$ cat src/rtl/tankwar_pkg.sv
// Shared tank-war definitions: player encoding, default pool/cooldown sizes
// and the cooldown counter helper used by the bullet slot arbiter.
package tankwar_pkg;

    typedef enum logic {
        PLAYER1 = 1'b0,
        PLAYER2 = 1'b1
    } player_e;

    localparam int DEFAULT_MAX_BULLETS     = 8;
    localparam int DEFAULT_COOLDOWN_FRAMES = 8;
    localparam int DEFAULT_PER_PLAYER_MAX  = 4;

    // Cooldowns count frames up to 255.
    localparam int COOLDOWN_W = 8;

    // One frame of cooldown decay: count down on a tick, hold at zero.
    function automatic logic [COOLDOWN_W-1:0] cooldown_step(
        input logic [COOLDOWN_W-1:0] cd,
        input logic                  tick
    );
        if (tick && (cd != '0)) begin
            return cd - COOLDOWN_W'(1);
        end
        return cd;
    endfunction

endpackage

$ cat src/rtl/bullet_slot_arbiter_free_slot_finder.sv
// Lowest-index free slot encoder over the occupancy bitmap. Purely
// combinational; free_idx is 0 when no slot is free (qualify with any_free).
module free_slot_finder
    import tankwar_pkg::*;
#(
    parameter int N     = DEFAULT_MAX_BULLETS,
    parameter int IDX_W = $clog2(N)
) (
    input  logic [N-1:0]     busy,
    output logic             any_free,
    output logic [IDX_W-1:0] free_idx
);

    // Scan from the top down so the last hit written is the lowest free index.
    always_comb begin
        any_free = 1'b0;
        free_idx = '0;
        for (int i = N - 1; i >= 0; i--) begin
            if (!busy[i]) begin
                any_free = 1'b1;
                free_idx = IDX_W'(i);
            end
        end
    end

endmodule

$ cat src/rtl/bullet_slot_arbiter.sv
// Bullet slot arbiter: owns the shared pool of bullet OAM slots, turns fire
// button edges into slot grants under a per-player live cap and a per-player
// frame cooldown, and takes slot releases from the collision logic.
//
// Optional build macro TANKWAR_BULLET_FLUSH_EN adds a 'flush' input that
// empties the pool (busy, owner, counts, pending) on round restart.
//
// Handshake: release_valid is a single-cycle strobe with no ready; the
// arbiter always accepts it, and a release naming an idle slot is dropped.
// grant_valid is likewise a one-cycle pulse with no back-pressure.
module bullet_slot_arbiter
    import tankwar_pkg::*;
#(
    parameter int MAX_BULLETS     = DEFAULT_MAX_BULLETS,
    parameter int PER_PLAYER_MAX  = DEFAULT_PER_PLAYER_MAX,
    parameter int COOLDOWN_FRAMES = DEFAULT_COOLDOWN_FRAMES,
    parameter int IDX_W           = $clog2(MAX_BULLETS)
) (
    input  logic                   clk,
    input  logic                   clrn,
    input  logic                   frame_tick,
    input  logic                   game_on,
    input  logic [1:0]             fire_req,
    input  logic                   release_valid,
    input  logic [IDX_W-1:0]       release_slot,
`ifdef TANKWAR_BULLET_FLUSH_EN
    input  logic                   flush,
`endif
    output logic                   grant_valid,
    output logic                   grant_player,
    output logic [IDX_W-1:0]       grant_slot,
    output logic [MAX_BULLETS-1:0] slot_busy,
    output logic [MAX_BULLETS-1:0] slot_owner,
    output logic [IDX_W:0]         live_count1,
    output logic [IDX_W:0]         live_count2
);

    localparam logic [IDX_W:0]          CAP     = (IDX_W + 1)'(PER_PLAYER_MAX);
    localparam logic [IDX_W:0]          CNT_ONE = (IDX_W + 1)'(1);
    localparam logic [COOLDOWN_W-1:0]   CD_LOAD = COOLDOWN_W'(COOLDOWN_FRAMES);

    // Registered state
    logic [1:0]             fire_q,    fire_d;
    logic [1:0]             pending_q, pending_d;
    logic [MAX_BULLETS-1:0] busy_q,    busy_d;
    logic [MAX_BULLETS-1:0] owner_q,   owner_d;
    logic [IDX_W:0]         cnt1_q,    cnt1_d;
    logic [IDX_W:0]         cnt2_q,    cnt2_d;
    logic [COOLDOWN_W-1:0]  cd1_q,     cd1_d;
    logic [COOLDOWN_W-1:0]  cd2_q,     cd2_d;
    logic                   rr_q,      rr_d;
    logic                   gv_q,      gv_d;
    logic                   gp_q,      gp_d;
    logic [IDX_W-1:0]       gs_q,      gs_d;

    // Combinational decision signals
    logic [1:0]       rise;
    logic [1:0]       cd_zero;
    logic [1:0]       eligible;
    logic             grant;
    logic             winner;
    logic             any_free;
    logic [IDX_W-1:0] free_idx;
    logic             rel_hit;
    logic             rel_owner;
    logic             flush_i;

`ifdef TANKWAR_BULLET_FLUSH_EN
    assign flush_i = flush;
`else
    assign flush_i = 1'b0;
`endif

    // Free slot search looks only at registered occupancy, so a slot freed
    // this cycle becomes grantable one cycle later.
    free_slot_finder #(
        .N     (MAX_BULLETS),
        .IDX_W (IDX_W)
    ) u_free_slot_finder (
        .busy     (busy_q),
        .any_free (any_free),
        .free_idx (free_idx)
    );

    // Edge detect, eligibility and round-robin arbitration between players.
    always_comb begin
        rise     = fire_req & ~fire_q;
        cd_zero  = {(cd2_q == '0), (cd1_q == '0)};
        eligible = 2'b00;
        grant    = 1'b0;
        winner   = PLAYER1;

        eligible[0] = game_on & pending_q[0] & cd_zero[0] & (cnt1_q < CAP) & any_free;
        eligible[1] = game_on & pending_q[1] & cd_zero[1] & (cnt2_q < CAP) & any_free;

        if (eligible == 2'b11) begin
            grant  = 1'b1;
            winner = rr_q;
        end else if (eligible[0]) begin
            grant  = 1'b1;
            winner = PLAYER1;
        end else if (eligible[1]) begin
            grant  = 1'b1;
            winner = PLAYER2;
        end

        // A round restart wins over any allocation in the same cycle.
        if (flush_i) begin
            grant = 1'b0;
        end
    end

    // Next-state for pool occupancy, counts, pending, cooldowns and grant.
    always_comb begin
        fire_d    = fire_req;
        busy_d    = busy_q;
        owner_d   = owner_q;
        cnt1_d    = cnt1_q;
        cnt2_d    = cnt2_q;
        pending_d = pending_q;
        rr_d      = rr_q;
        gv_d      = grant;
        gp_d      = gp_q;
        gs_d      = gs_q;
        rel_hit   = release_valid & busy_q[release_slot];
        rel_owner = owner_q[release_slot];

        // Release first, then allocation; they can never name the same slot
        // because the allocated slot is free and the released one is busy.
        if (rel_hit) begin
            busy_d[release_slot] = 1'b0;
        end
        if (grant) begin
            busy_d[free_idx]  = 1'b1;
            owner_d[free_idx] = winner;
            gp_d              = winner;
            gs_d              = free_idx;
            rr_d              = ~winner;
        end

        // Counts move by the net of grant and release; never below zero.
        if (grant && (winner == PLAYER1)) begin
            cnt1_d = cnt1_d + CNT_ONE;
        end
        if (grant && (winner == PLAYER2)) begin
            cnt2_d = cnt2_d + CNT_ONE;
        end
        if (rel_hit && (rel_owner == PLAYER1) && (cnt1_d != '0)) begin
            cnt1_d = cnt1_d - CNT_ONE;
        end
        if (rel_hit && (rel_owner == PLAYER2) && (cnt2_d != '0)) begin
            cnt2_d = cnt2_d - CNT_ONE;
        end

        // Pending gives a request at most one frame to find a slot. A fresh
        // edge accepted this cycle opens a new window even on a frame tick.
        if ((grant && (winner == PLAYER1)) || frame_tick || !game_on) begin
            pending_d[0] = 1'b0;
        end
        if ((grant && (winner == PLAYER2)) || frame_tick || !game_on) begin
            pending_d[1] = 1'b0;
        end
        if (rise[0] && cd_zero[0] && game_on) begin
            pending_d[0] = 1'b1;
        end
        if (rise[1] && cd_zero[1] && game_on) begin
            pending_d[1] = 1'b1;
        end

        // A grant reloads the winner's cooldown; otherwise it decays per frame.
        cd1_d = (grant && (winner == PLAYER1)) ? CD_LOAD : cooldown_step(cd1_q, frame_tick);
        cd2_d = (grant && (winner == PLAYER2)) ? CD_LOAD : cooldown_step(cd2_q, frame_tick);

        if (flush_i) begin
            busy_d    = '0;
            owner_d   = '0;
            cnt1_d    = '0;
            cnt2_d    = '0;
            pending_d = '0;
        end
    end

    // State registers with synchronous active-low reset.
    always_ff @(posedge clk) begin
        if (!clrn) begin
            fire_q    <= '0;
            pending_q <= '0;
            busy_q    <= '0;
            owner_q   <= '0;
            cnt1_q    <= '0;
            cnt2_q    <= '0;
            cd1_q     <= '0;
            cd2_q     <= '0;
            rr_q      <= PLAYER1;
            gv_q      <= 1'b0;
            gp_q      <= 1'b0;
            gs_q      <= '0;
        end else begin
            fire_q    <= fire_d;
            pending_q <= pending_d;
            busy_q    <= busy_d;
            owner_q   <= owner_d;
            cnt1_q    <= cnt1_d;
            cnt2_q    <= cnt2_d;
            cd1_q     <= cd1_d;
            cd2_q     <= cd2_d;
            rr_q      <= rr_d;
            gv_q      <= gv_d;
            gp_q      <= gp_d;
            gs_q      <= gs_d;
        end
    end

    assign grant_valid  = gv_q;
    assign grant_player = gp_q;
    assign grant_slot   = gs_q;
    assign slot_busy    = busy_q;
    assign slot_owner   = owner_q;
    assign live_count1  = cnt1_q;
    assign live_count2  = cnt2_q;

endmodule

$ cat config.mk
export PLATFORM = asap7
export DESIGN_NAME = bullet_slot_arbiter
export DESIGN_NICKNAME = d
export VERILOG_FILES = /design/src/rtl/tankwar_pkg.sv /design/src/rtl/bullet_slot_arbiter_free_slot_finder.sv /design/src/rtl/bullet_slot_arbiter.sv
export SDC_FILE = /design/constraint.sdc
export NUM_CORES = 1
export LEC_CHECK = 0
export BUFFER_PORTS_ARGS = -buffer_cell BUFx2_ASAP7_75t_R
export CAP_MARGIN = 20
export CORE_UTILIZATION = 55
export CORNER = TC
export DETAILED_ROUTE_END_ITERATION = 8
export PLACE_DENSITY = 0.84
export SLEW_MARGIN = 30
export SYNTH_ARGS = -nofsm -noshare
export SYNTH_HDL_FRONTEND = slang
export SYNTH_HIERARCHICAL = 1
export SYNTH_MINIMUM_KEEP_SIZE = 0
export SYNTH_SLANG_ARGS = --single-unit
$ cat constraint.sdc
# times in ps, capacitances in fF
create_clock -name clk -period 990 [get_ports clk]
set_clock_uncertainty 10 [all_clocks]
set_input_delay 198 -clock clk [delete_from_list [all_inputs] [get_ports clk]]
set_output_delay 198 -clock clk [all_outputs]
set_load 1 [all_outputs]
# Word-level counts from Yosys, hierarchy flattened
# Index checks and enable logic that the tools add are counted.
# W data, S select, Z words.
totals:
  regBits: 50
  input_bits: 10
  word_cells: 124
op_classes:
  n_addsub: 6
  n_lt_le_gt_ge: 6
  n_eq_ne: 1
  n_mux: 48
  n_bitwise: 17
  reduce_logical: 31
ops:
  columns: ["operator", "n"]
  rows:
  - ["$mux W4", 8]
  - ["$mux W8", 4]
  - ["$mux W3", 8]
  - ["$mux W1", 23]
  - ["$logic_not A8 Y1", 2]
  - ["$reduce_bool A8 Y1", 2]
  - ["$sub A8 B1 Y8 const B", 2]
  - ["$logic_and A1 B1 Y1", 14]
  - ["$and A1 B1 Y1", 9]
  - ["$add A4 B1 Y4 const B", 2]
  - ["$and A8 B8 Y8", 1]
  - ["$bwmux W8", 1]
  - ["$lt A3 B4 Y1 const B", 2]
  - ["$lt A4 B3 Y1 const B", 2]
  - ["$not A8 Y8", 1]
  - ["$or A8 B8 Y8", 1]
  - ["$reduce_bool A2 Y1", 4]
  - ["$reduce_bool A4 Y1", 2]
  - ["$sub A4 B1 Y4 const B", 2]
  - ["$bmux W1 S3", 2]
  - ["$demux W1 S3", 2]
  - ["$ge A3 B1 Y1 const B", 2]
  - ["$logic_or A1 B1 Y1", 4]
  - ["$reduce_or A2 Y1", 2]
  - ["other kinds (5)", 7]

# Longest topological paths before layout
# Gate-level depths: netlist (run 1).
depth:
  depth_word: 18
  ltp_mapped: 11

# Modules after synthesis
# The synthesis (run 1) kept the hierarchy.
by_module_without_submodules:
  columns: ["module", "instances", "cells_each", "area_per_inst_um2", "seq_area_each_um2"]
  rows:
  - ["bullet_slot_arbiter", 1, 308, 38.724, 14.580]
  - ["free_slot_finder", 1, 16, 1.371, 0.000]

# Worst setup path before layout (run 1)
# OpenSTA, ideal clock, no wires.
synth_timing:
  kind: "in2reg"
  from: "input release_slot[1]"
  to: "register cnt2_q[1], in the netlist live_count2[1]"
  arrival_time_ps: 417.3
  required_ps: 958.5
  slack_ps: 541.2
  stages: 9
  n_path_buf: 2
  path_cell_list: "BUFx2 -> NAND2x1 -> INVx1 -> AO32x1 -> OA31x2 -> BUFx3 -> AOI211x1 -> OR3x1 -> AOI21x1"
synth_via:
  elab_chain_len: 6
synth_rtl:
  columns: ["item", "line", "rtl"]
  rows:
  - ["from (decl)", "bullet_slot_arbiter.sv:25", "input logic [IDX_W-1:0] release_slot,"]
  - ["$bmux W1 S3", "bullet_slot_arbiter.sv:125", "rel_hit = release_valid & busy_q[release_slot];"]
  - ["$mux W1 (implied by the code)", "bullet_slot_arbiter.sv:125", null]
  - ["$and A1 B1 Y1", "bullet_slot_arbiter.sv:125", null]
  - ["$logic_and A1 B1 Y1 * (2 in series)", "bullet_slot_arbiter.sv:151", "if (rel_hit && (rel_owner == PLAYER2) && (cnt2_d != '0)) begin"]
  - ["$mux W4 *", "bullet_slot_arbiter.sv:151", null]
  - ["to (signal assigned)", "bullet_slot_arbiter.sv:204", "cnt2_q <= cnt2_d;"]
  - ["to (decl)", "bullet_slot_arbiter.sv:48", "logic [IDX_W:0] cnt2_q, cnt2_d;"]
# Every way passes the cells marked *; elsewhere a longest branch is shown, timed or not. The select of a mux whose other input is x is not followed.
# A chain may end at the register's enable or synchronous reset.

# Worst setup path after layout (run 1)
layout_timing:
  from: "input release_slot[0]"
  to: "register cnt1_q[0], in the netlist live_count1[0]"
layout_via:
  elab_chain_len: 6
layout_rtl:
  columns: ["item", "line", "rtl"]
  rows:
  - ["$bmux W1 S3 (on tied branches)", "bullet_slot_arbiter.sv:125, bullet_slot_arbiter.sv:126", null]
  - ["$mux W1 (on tied branches)", "bullet_slot_arbiter.sv:125, bullet_slot_arbiter.sv:126", null]
  - ["$and A1 B1 Y1 or $not A1 Y1 (tied branches)", "bullet_slot_arbiter.sv:125, bullet_slot_arbiter.sv:148", null]
  - ["$logic_and A1 B1 Y1 * (2 in series)", "bullet_slot_arbiter.sv:148", "if (rel_hit && (rel_owner == PLAYER1) && (cnt1_d != '0)) begin"]
  - ["$mux W4 *", "bullet_slot_arbiter.sv:148", null]
  - ["to (signal assigned)", "bullet_slot_arbiter.sv:203", "cnt1_q <= cnt1_d;"]
  - ["to (decl)", "bullet_slot_arbiter.sv:47", "logic [IDX_W:0] cnt1_q, cnt1_d;"]
# Marks and branches as above.

==> parameters.txt, run 1 <==
Parameter                              Value

Run status
  Result of the run    finished, final reports clean

Synthesis
  Part of the Yosys area used for sequential elements    0.364
  Mapped Cells    324
  Flip-flop and latch count after synthesis    50
  Count of cell types in the netlist    33
  Avg Synthesized Cell Area    0.124 um^2
  Yosys warning total    33
  Cell Area, Synth    40.1 um^2
  Leading area contributor after synthesis    DFFHQNx1_ASAP7_75t_R
  Dominant cells by area after synthesis    DFFHQNx1_ASAP7_75t_R, OA211x2_ASAP7_75t_R, INVx1_ASAP7_75t_R
  Net count of the mapped netlist    334
  Share of the synthesized area in the top cell type    0.364

Die
  Die outline height    10.5 um
  Initial standard-cell utilization of the core    0.565
  Core area    71.0 um^2
  Cell Rows    31
  Die X    10.5 um
  Area of the die    111 um^2
  Number of top-level pins    39

Worst setup path
  Critical setup path kind    in -> reg
  Destination of the worst register-to-register timing path    live_count2[2]$_SDFF_PN0_
  Critical path origin    release_slot[0]
  Required time at the worst-slack endpoint    1026 ps
  CP max FO    13
  Worst reg-to-reg setup slack    563 ps
  CP Capture Type    register
  Register-to-Register Path Depth    10
  Arrival time of the worst setup path    475 ps
  FF-to-FF Start    slot_busy[7]$_SDFF_PN0_
  CP startpoint kind    input pin
  Crit path capture    live_count1[0]$_SDFF_PN0_

Clock network
  Clock sink total    50
  Hold-fix buffers, CTS    0
  Total clock buffers created by CTS    5
  Maximum count of clock buffers along a single path    2
  Root buffer cell    BUFx2_ASAP7_75t_R
  Clock tree from TritonCTS    built
  Total setup buffers inserted after CTS    0
  Worst-Skew Late Latency    60 ps
  Post_cts resized    0
  Level count of the clock H-tree    2
  Clock transition at path regs    46 ps

Pwr
  Total chip power    0.000186 W
  Leak    43.7 nW
  Max rail drop VDD    1230 uV
  Total power divided by cell area    4140 nW/um^2

Placement
  Post-placement cell area    43.7 um^2
  Post-DP HPWL    548 um
  Port Buffers    38
  Gp weighted congestion    0.567

Timing
  Slew headroom    0.627
  Number of max-slew violations in the final report    0
  Setup total negative slack    0 ps
  Crit share post-route    0.443
  RSZ-0062 raised after global routing    false
  Final setup vio count    0
  Number of hold-slack violations in the final timing report    0
  Max Fclk    2280 MHz
  Worst-Margin Slew    119 ps
  Clock period minus final worst setup slack    439 ps

Run
  Max Cap Violations    0

Min path
  Path category of the worst min-delay check    reg -> reg

GRT
  Tot GR Track Use    0.0829
  Largest net degree at the start of global routing    40
  Residual overflow from global routing    0
  Wire length of the first global-routing pass    1210 um
  Vias in the first global route    2699

Routing
  Vias    2974
  Detailed-route wire length    730 um
  Length of routed wiring on M2    297 um
  Residual DRC    0
  Average via count per standard cell    7.08
  M4 wire length    74 um
  Count of TritonRoute iterations in the first routing pass    4
  Routed Antenna Nets    0
  Routed WL per cell    1.74 um
  Number of DRC markers in iteration 0    79
  Detailed-routed wire length on M3    334 um

Cells and area
  Leading cell type in the layout, fill and taps excluded    INVx1_ASAP7_75t_R
  NumNets Final    367
  Total non-filler cell area in the finished layout    44.8 um^2
  Area growth from synthesis to layout    11.8%
  Most frequent cells in the layout    INVx1_ASAP7_75t_R, DFFHQNx1_ASAP7_75t_R, BUFx2_ASAP7_75t_R
  Fraction of layout instances using a drive strength above 1    0.374
  Antenna cells    0
==> worst min path at each step <==
| stage | start | to | slack [ps] | cells after the start |
|---|---|---|---|---|
| after global placement | cd2_q[6]$_SDFFE_PP0P_ | cd2_q[7]$_SDFFE_PP0P_ | 51 | 1 |
| final | cd2_q[6]$_SDFFE_PP0P_ | cd2_q[7]$_SDFFE_PP0P_ | 51 | 1 |
| after detailed placement | cd2_q[6]$_SDFFE_PP0P_ | cd2_q[7]$_SDFFE_PP0P_ | 53 | 1 |
| after CTS | cd2_q[6]$_SDFFE_PP0P_ | cd2_q[7]$_SDFFE_PP0P_ | 51 | 1 |
| after floorplan | cd2_q[6]$_SDFFE_PP0P_ | cd2_q[7]$_SDFFE_PP0P_ | 49 | 1 |
| after global routing | cd2_q[6]$_SDFFE_PP0P_ | cd2_q[7]$_SDFFE_PP0P_ | 53 | 1 |
==> flip-flops by register name (all words and copies together) (netlist names) <==
register	flops
live_count2	4
grant_player	1
cd2_q	8
slot_busy	8
cd1_q	8
pending_q	2
slot_owner	8
rr_q	1
fire_q	2
grant_valid	1
live_count1	4
grant_slot	3
==> per-layer routing <==
layer  vias to the layer above  GRT usage  share of wire
M1                        1180          -              -
M2                        1572      0.196           0.41
M3                         186      0.153           0.46
M4                          36     0.0310           0.10
M5                           0     0.0262          0.033
M6                           0          0              0
M7                           -          0              0
==> area by class of cell <==
class	count	area, um^2
multi-input combinational	209	22.2
clock buffer	8	1.12
inverter	53	2.33
sequential	50	14.6
timing repair buffer	38	2.77
fill	388	26.1
tap	62	1.81
==> worst max-delay path: stages <==
cell,delay [ps]
BUFx2_ASAP7_75t_R,31
INVx1_ASAP7_75t_R,29
OA211x2_ASAP7_75t_R,44
OA21x2_ASAP7_75t_R,25
OA31x2_ASAP7_75t_R,43
OA211x2_ASAP7_75t_R,53
XNOR2x2_ASAP7_75t_R,30
AND2x2_ASAP7_75t_R,19
==> power by group <==
group          internal [W]   total, W  switching [W]
logic             0.0000349  0.0000641      0.0000292
clock network     0.0000212  0.0000405      0.0000193
registers         0.0000736  0.0000810     0.00000744
total              0.000130   0.000186      0.0000559
==> metrics by stage <==
stage / instances / util / hold WS [ps] / setup WS [ps]
2_1_floorplan: 324 / - / 49.3 / 541
3_3_place_gp: 412 / 0.616 / 51.2 / 495
3_5_place_dp: 412 / 0.616 / 53.0 / 489
4_1_cts: 420 / 0.632 / 51.5 / 555
5_1_grt: 420 / 0.632 / 53.2 / 549
6_report: 420 / 0.632 / 51.4 / 551
==> synth_stat cells <==
cell type and n:
AND3x1_ASAP7_75t_R 22, AND5x2_ASAP7_75t_R 1, OR4x1_ASAP7_75t_R 7, DFFHQNx1_ASAP7_75t_R 50, AND5x1_ASAP7_75t_R 6, INVx1_ASAP7_75t_R 52
XNOR2x1_ASAP7_75t_R 1, OAI21x1_ASAP7_75t_R 3, AND2x4_ASAP7_75t_R 1, AOI21x1_ASAP7_75t_R 9, AND4x2_ASAP7_75t_R 1, NAND3x1_ASAP7_75t_R 2
AO221x1_ASAP7_75t_R 2, AO211x2_ASAP7_75t_R 1, INVx2_ASAP7_75t_R 1, AO21x1_ASAP7_75t_R 4, OR2x2_ASAP7_75t_R 6, OA21x2_ASAP7_75t_R 18
AOI22x1_ASAP7_75t_R 2, BUFx2_ASAP7_75t_R 9, NAND2x1_ASAP7_75t_R 19, BUFx3_ASAP7_75t_R 2, OA211x2_ASAP7_75t_R 25, OR3x1_ASAP7_75t_R 8
AO32x1_ASAP7_75t_R 2, BUFx6f_ASAP7_75t_R 1, AND4x1_ASAP7_75t_R 16, NOR3x1_ASAP7_75t_R 1, XNOR2x2_ASAP7_75t_R 10, NOR2x1_ASAP7_75t_R 16
AOI211x1_ASAP7_75t_R 2, OA31x2_ASAP7_75t_R 1, AND2x2_ASAP7_75t_R 23
==> cell families after synthesis <==
group                     Yosys count  share of synthesized area
AOI/OAI and AO/OA                  69                      0.203
buffers and inverters              65                     0.0825
DFF                                50                      0.364
and+or+nand+nor                   129                      0.307
xor gates and xnor gates           11                     0.0444
No activity file was read; power rests on OpenSTA's default activity.
==> run 2: changes to the inputs <==
==> constraint.sdc (replaced) <==
# times in ps, capacitances in fF
create_clock -name clk -period 460 [get_ports clk]
set_clock_uncertainty 10 [all_clocks]
set_input_delay 92 -clock clk [delete_from_list [all_inputs] [get_ports clk]]
set_output_delay 92 -clock clk [all_outputs]
set_load 1 [all_outputs]
==> parameters.txt, run 2 (synthesized netlist as in run 1, its figures left out) <==
Parameter                              Value

Run status
  Result of the run    finished, final reports clean

Timing
  Clock period minus final worst setup slack    426 ps
  RSZ-0062 raised after global routing    false
  Smallest setup slack after layout    34.4 ps
  Number of max-slew violations in the final report    0
  Number of hold-slack violations in the final timing report    0
  Setup total negative slack    0 ps
  Slew headroom    0.627
  Max Fclk    2350 MHz
  Worst-Margin Slew    119 ps
  Crit share post-route    0.925
  Final setup vio count    0
  Hold_ws    39.5 ps

Min path
  Path category of the worst min-delay check    in -> reg
  Source of the worst hold timing path    fire_req[0]
  Worst hold path cell count    2
  Min-Delay Endpoint    fire_q[0]$_SDFF_PN0_

Placement
  Post-placement cell area    43.7 um^2
  Port Buffers    38
  Post-DP HPWL    559 um
  Post-placement worst setup slack    43.5 ps
  Gp weighted congestion    0.579

Cells and area
  NumNets Final    367
  Antenna cells    0
  Total non-filler cell area in the finished layout    44.4 um^2
  Leading cell type in the layout, fill and taps excluded    INVx1_ASAP7_75t_R
  Area growth from synthesis to layout    10.8%
  Most frequent cells in the layout    INVx1_ASAP7_75t_R, DFFHQNx1_ASAP7_75t_R, BUFx2_ASAP7_75t_R
  Final-layout fill cell count    386
  Fraction of layout instances using a drive strength above 1    0.374

Clock network
  Total clock buffers created by CTS    5
  Clock sink total    50
  Clock tree from TritonCTS    built
  Hold-fix buffers, CTS    0
  Post_cts resized    0
  Level count of the clock H-tree    2
  Maximum count of clock buffers along a single path    2
  Total setup buffers inserted after CTS    0
  Clock transition at path regs    45 ps
  Worst-Skew Late Latency    58 ps
  Root buffer cell    BUFx2_ASAP7_75t_R

Worst setup path
  CP startpoint kind    register
  Critical setup path kind    reg -> reg
  CP Capture Type    register
  Register-to-Register Path Depth    10
  FF-to-FF Start    slot_busy[7]$_SDFF_PN0_
  Worst reg-to-reg setup slack    34 ps
  Destination of the worst register-to-register timing path    live_count2[2]$_SDFF_PN0_
  CP max FO    17
  Arrival time of the worst setup path    460 ps
  Required time at the worst-slack endpoint    495 ps

GRT
  M4 Track Usage GR    0.0256
  Residual overflow from global routing    0
  Wire length of the first global-routing pass    1240 um
  M3 track demand over resource in global routing    0.161
  M2 Usage GRT    0.202
  Tot GR Track Use    0.0840
  Vias in the first global route    2777
  Layer carrying the most global-route usage    M2
  Largest net degree at the start of global routing    40

Routing
  Number of DRC markers in iteration 0    107
  Routed WL per cell    1.76 um
  Average via count per standard cell    6.96
  Routed Antenna Nets    0
  Residual DRC    0
  Vias    2924
  Detailed-route wire length    739 um
  Count of TritonRoute iterations in the first routing pass    2

Die
  Die X    10.5 um
  Core area    71.0 um^2
  Number of top-level pins    39
  Area of the die    111 um^2
  Cell Rows    31
  Initial standard-cell utilization of the core    0.565
  Die outline height    10.5 um

Run
  Max Cap Violations    0

Pwr
  Leak    42.9 nW
  Max rail drop VDD    2220 uV
  Total power divided by cell area    8460 nW/um^2
run 2: critical path, cell delays in order (launching register included):
cell                  delay (ps)
DFFHQNx1_ASAP7_75t_R          70
INVx1_ASAP7_75t_R             27
AND4x1_ASAP7_75t_R            39
AND5x1_ASAP7_75t_R            48
INVx2_ASAP7_75t_R             13
AND5x1_ASAP7_75t_R            35
NAND2x1_ASAP7_75t_R           27
OR2x2_ASAP7_75t_R             52
AND3x1_ASAP7_75t_R            36
XNOR2x1_ASAP7_75t_R           23
OA211x2_ASAP7_75t_R           29
run 2: area by class of cell:
class	instances	area, um^2	share of cell area
clock buffers	8	0.714	0.0161
multi-input cells	209	22.2	0.500
inverters	53	2.33	0.0525
well taps	62	1.81	0.0407
repair buffers	38	2.77	0.0624
flip-flops and latches	50	14.6	0.328
run 2: how the worst max path moves through the flow:
stage | startpoint | cells after the start | endpoint
floorplan | slot_busy[7]$_SDFF_PN0_ | 11 | live_count2[2]$_SDFF_PN0_
global placement | slot_busy[7]$_SDFF_PN0_ | 10 | live_count2[2]$_SDFF_PN0_
detailed placement | slot_busy[7]$_SDFF_PN0_ | 10 | live_count2[2]$_SDFF_PN0_
CTS | slot_busy[7]$_SDFF_PN0_ | 10 | live_count2[2]$_SDFF_PN0_
global route | slot_busy[7]$_SDFF_PN0_ | 10 | live_count2[2]$_SDFF_PN0_
finish | slot_busy[7]$_SDFF_PN0_ | 10 | live_count2[2]$_SDFF_PN0_
run 2: metal layers:
layer | wire, um | part of all wire | vias up
M1 | - | - | 1180
M2 | 293 | 0.40 | 1532
M3 | 343 | 0.46 | 186
M4 | 79 | 0.11 | 26
M5 | 23 | 0.031 | 0
M6 | 0 | 0 | 0
M7 | 0 | 0 | -
run 2: metrics by stage:
stage / std cells / power [W] / utilization
floorplan: 324 / 0.000305 / -
CTS: 420 / 0.000376 / 0.626
global route: 420 / 0.000386 / 0.626
detailed placement: 412 / 0.000319 / 0.616
finish: 420 / 0.000376 / 0.626
global placement: 412 / 0.000316 / 0.616
run 2: power breakdown:
part	switching (W)	internal [W]	leakage, nW
registers	0.0000158	0.000158	11.0
clock network	0.0000400	0.0000229	0.750
logic	0.0000635	0.0000751	31.1
total	0.000119	0.000256	42.9
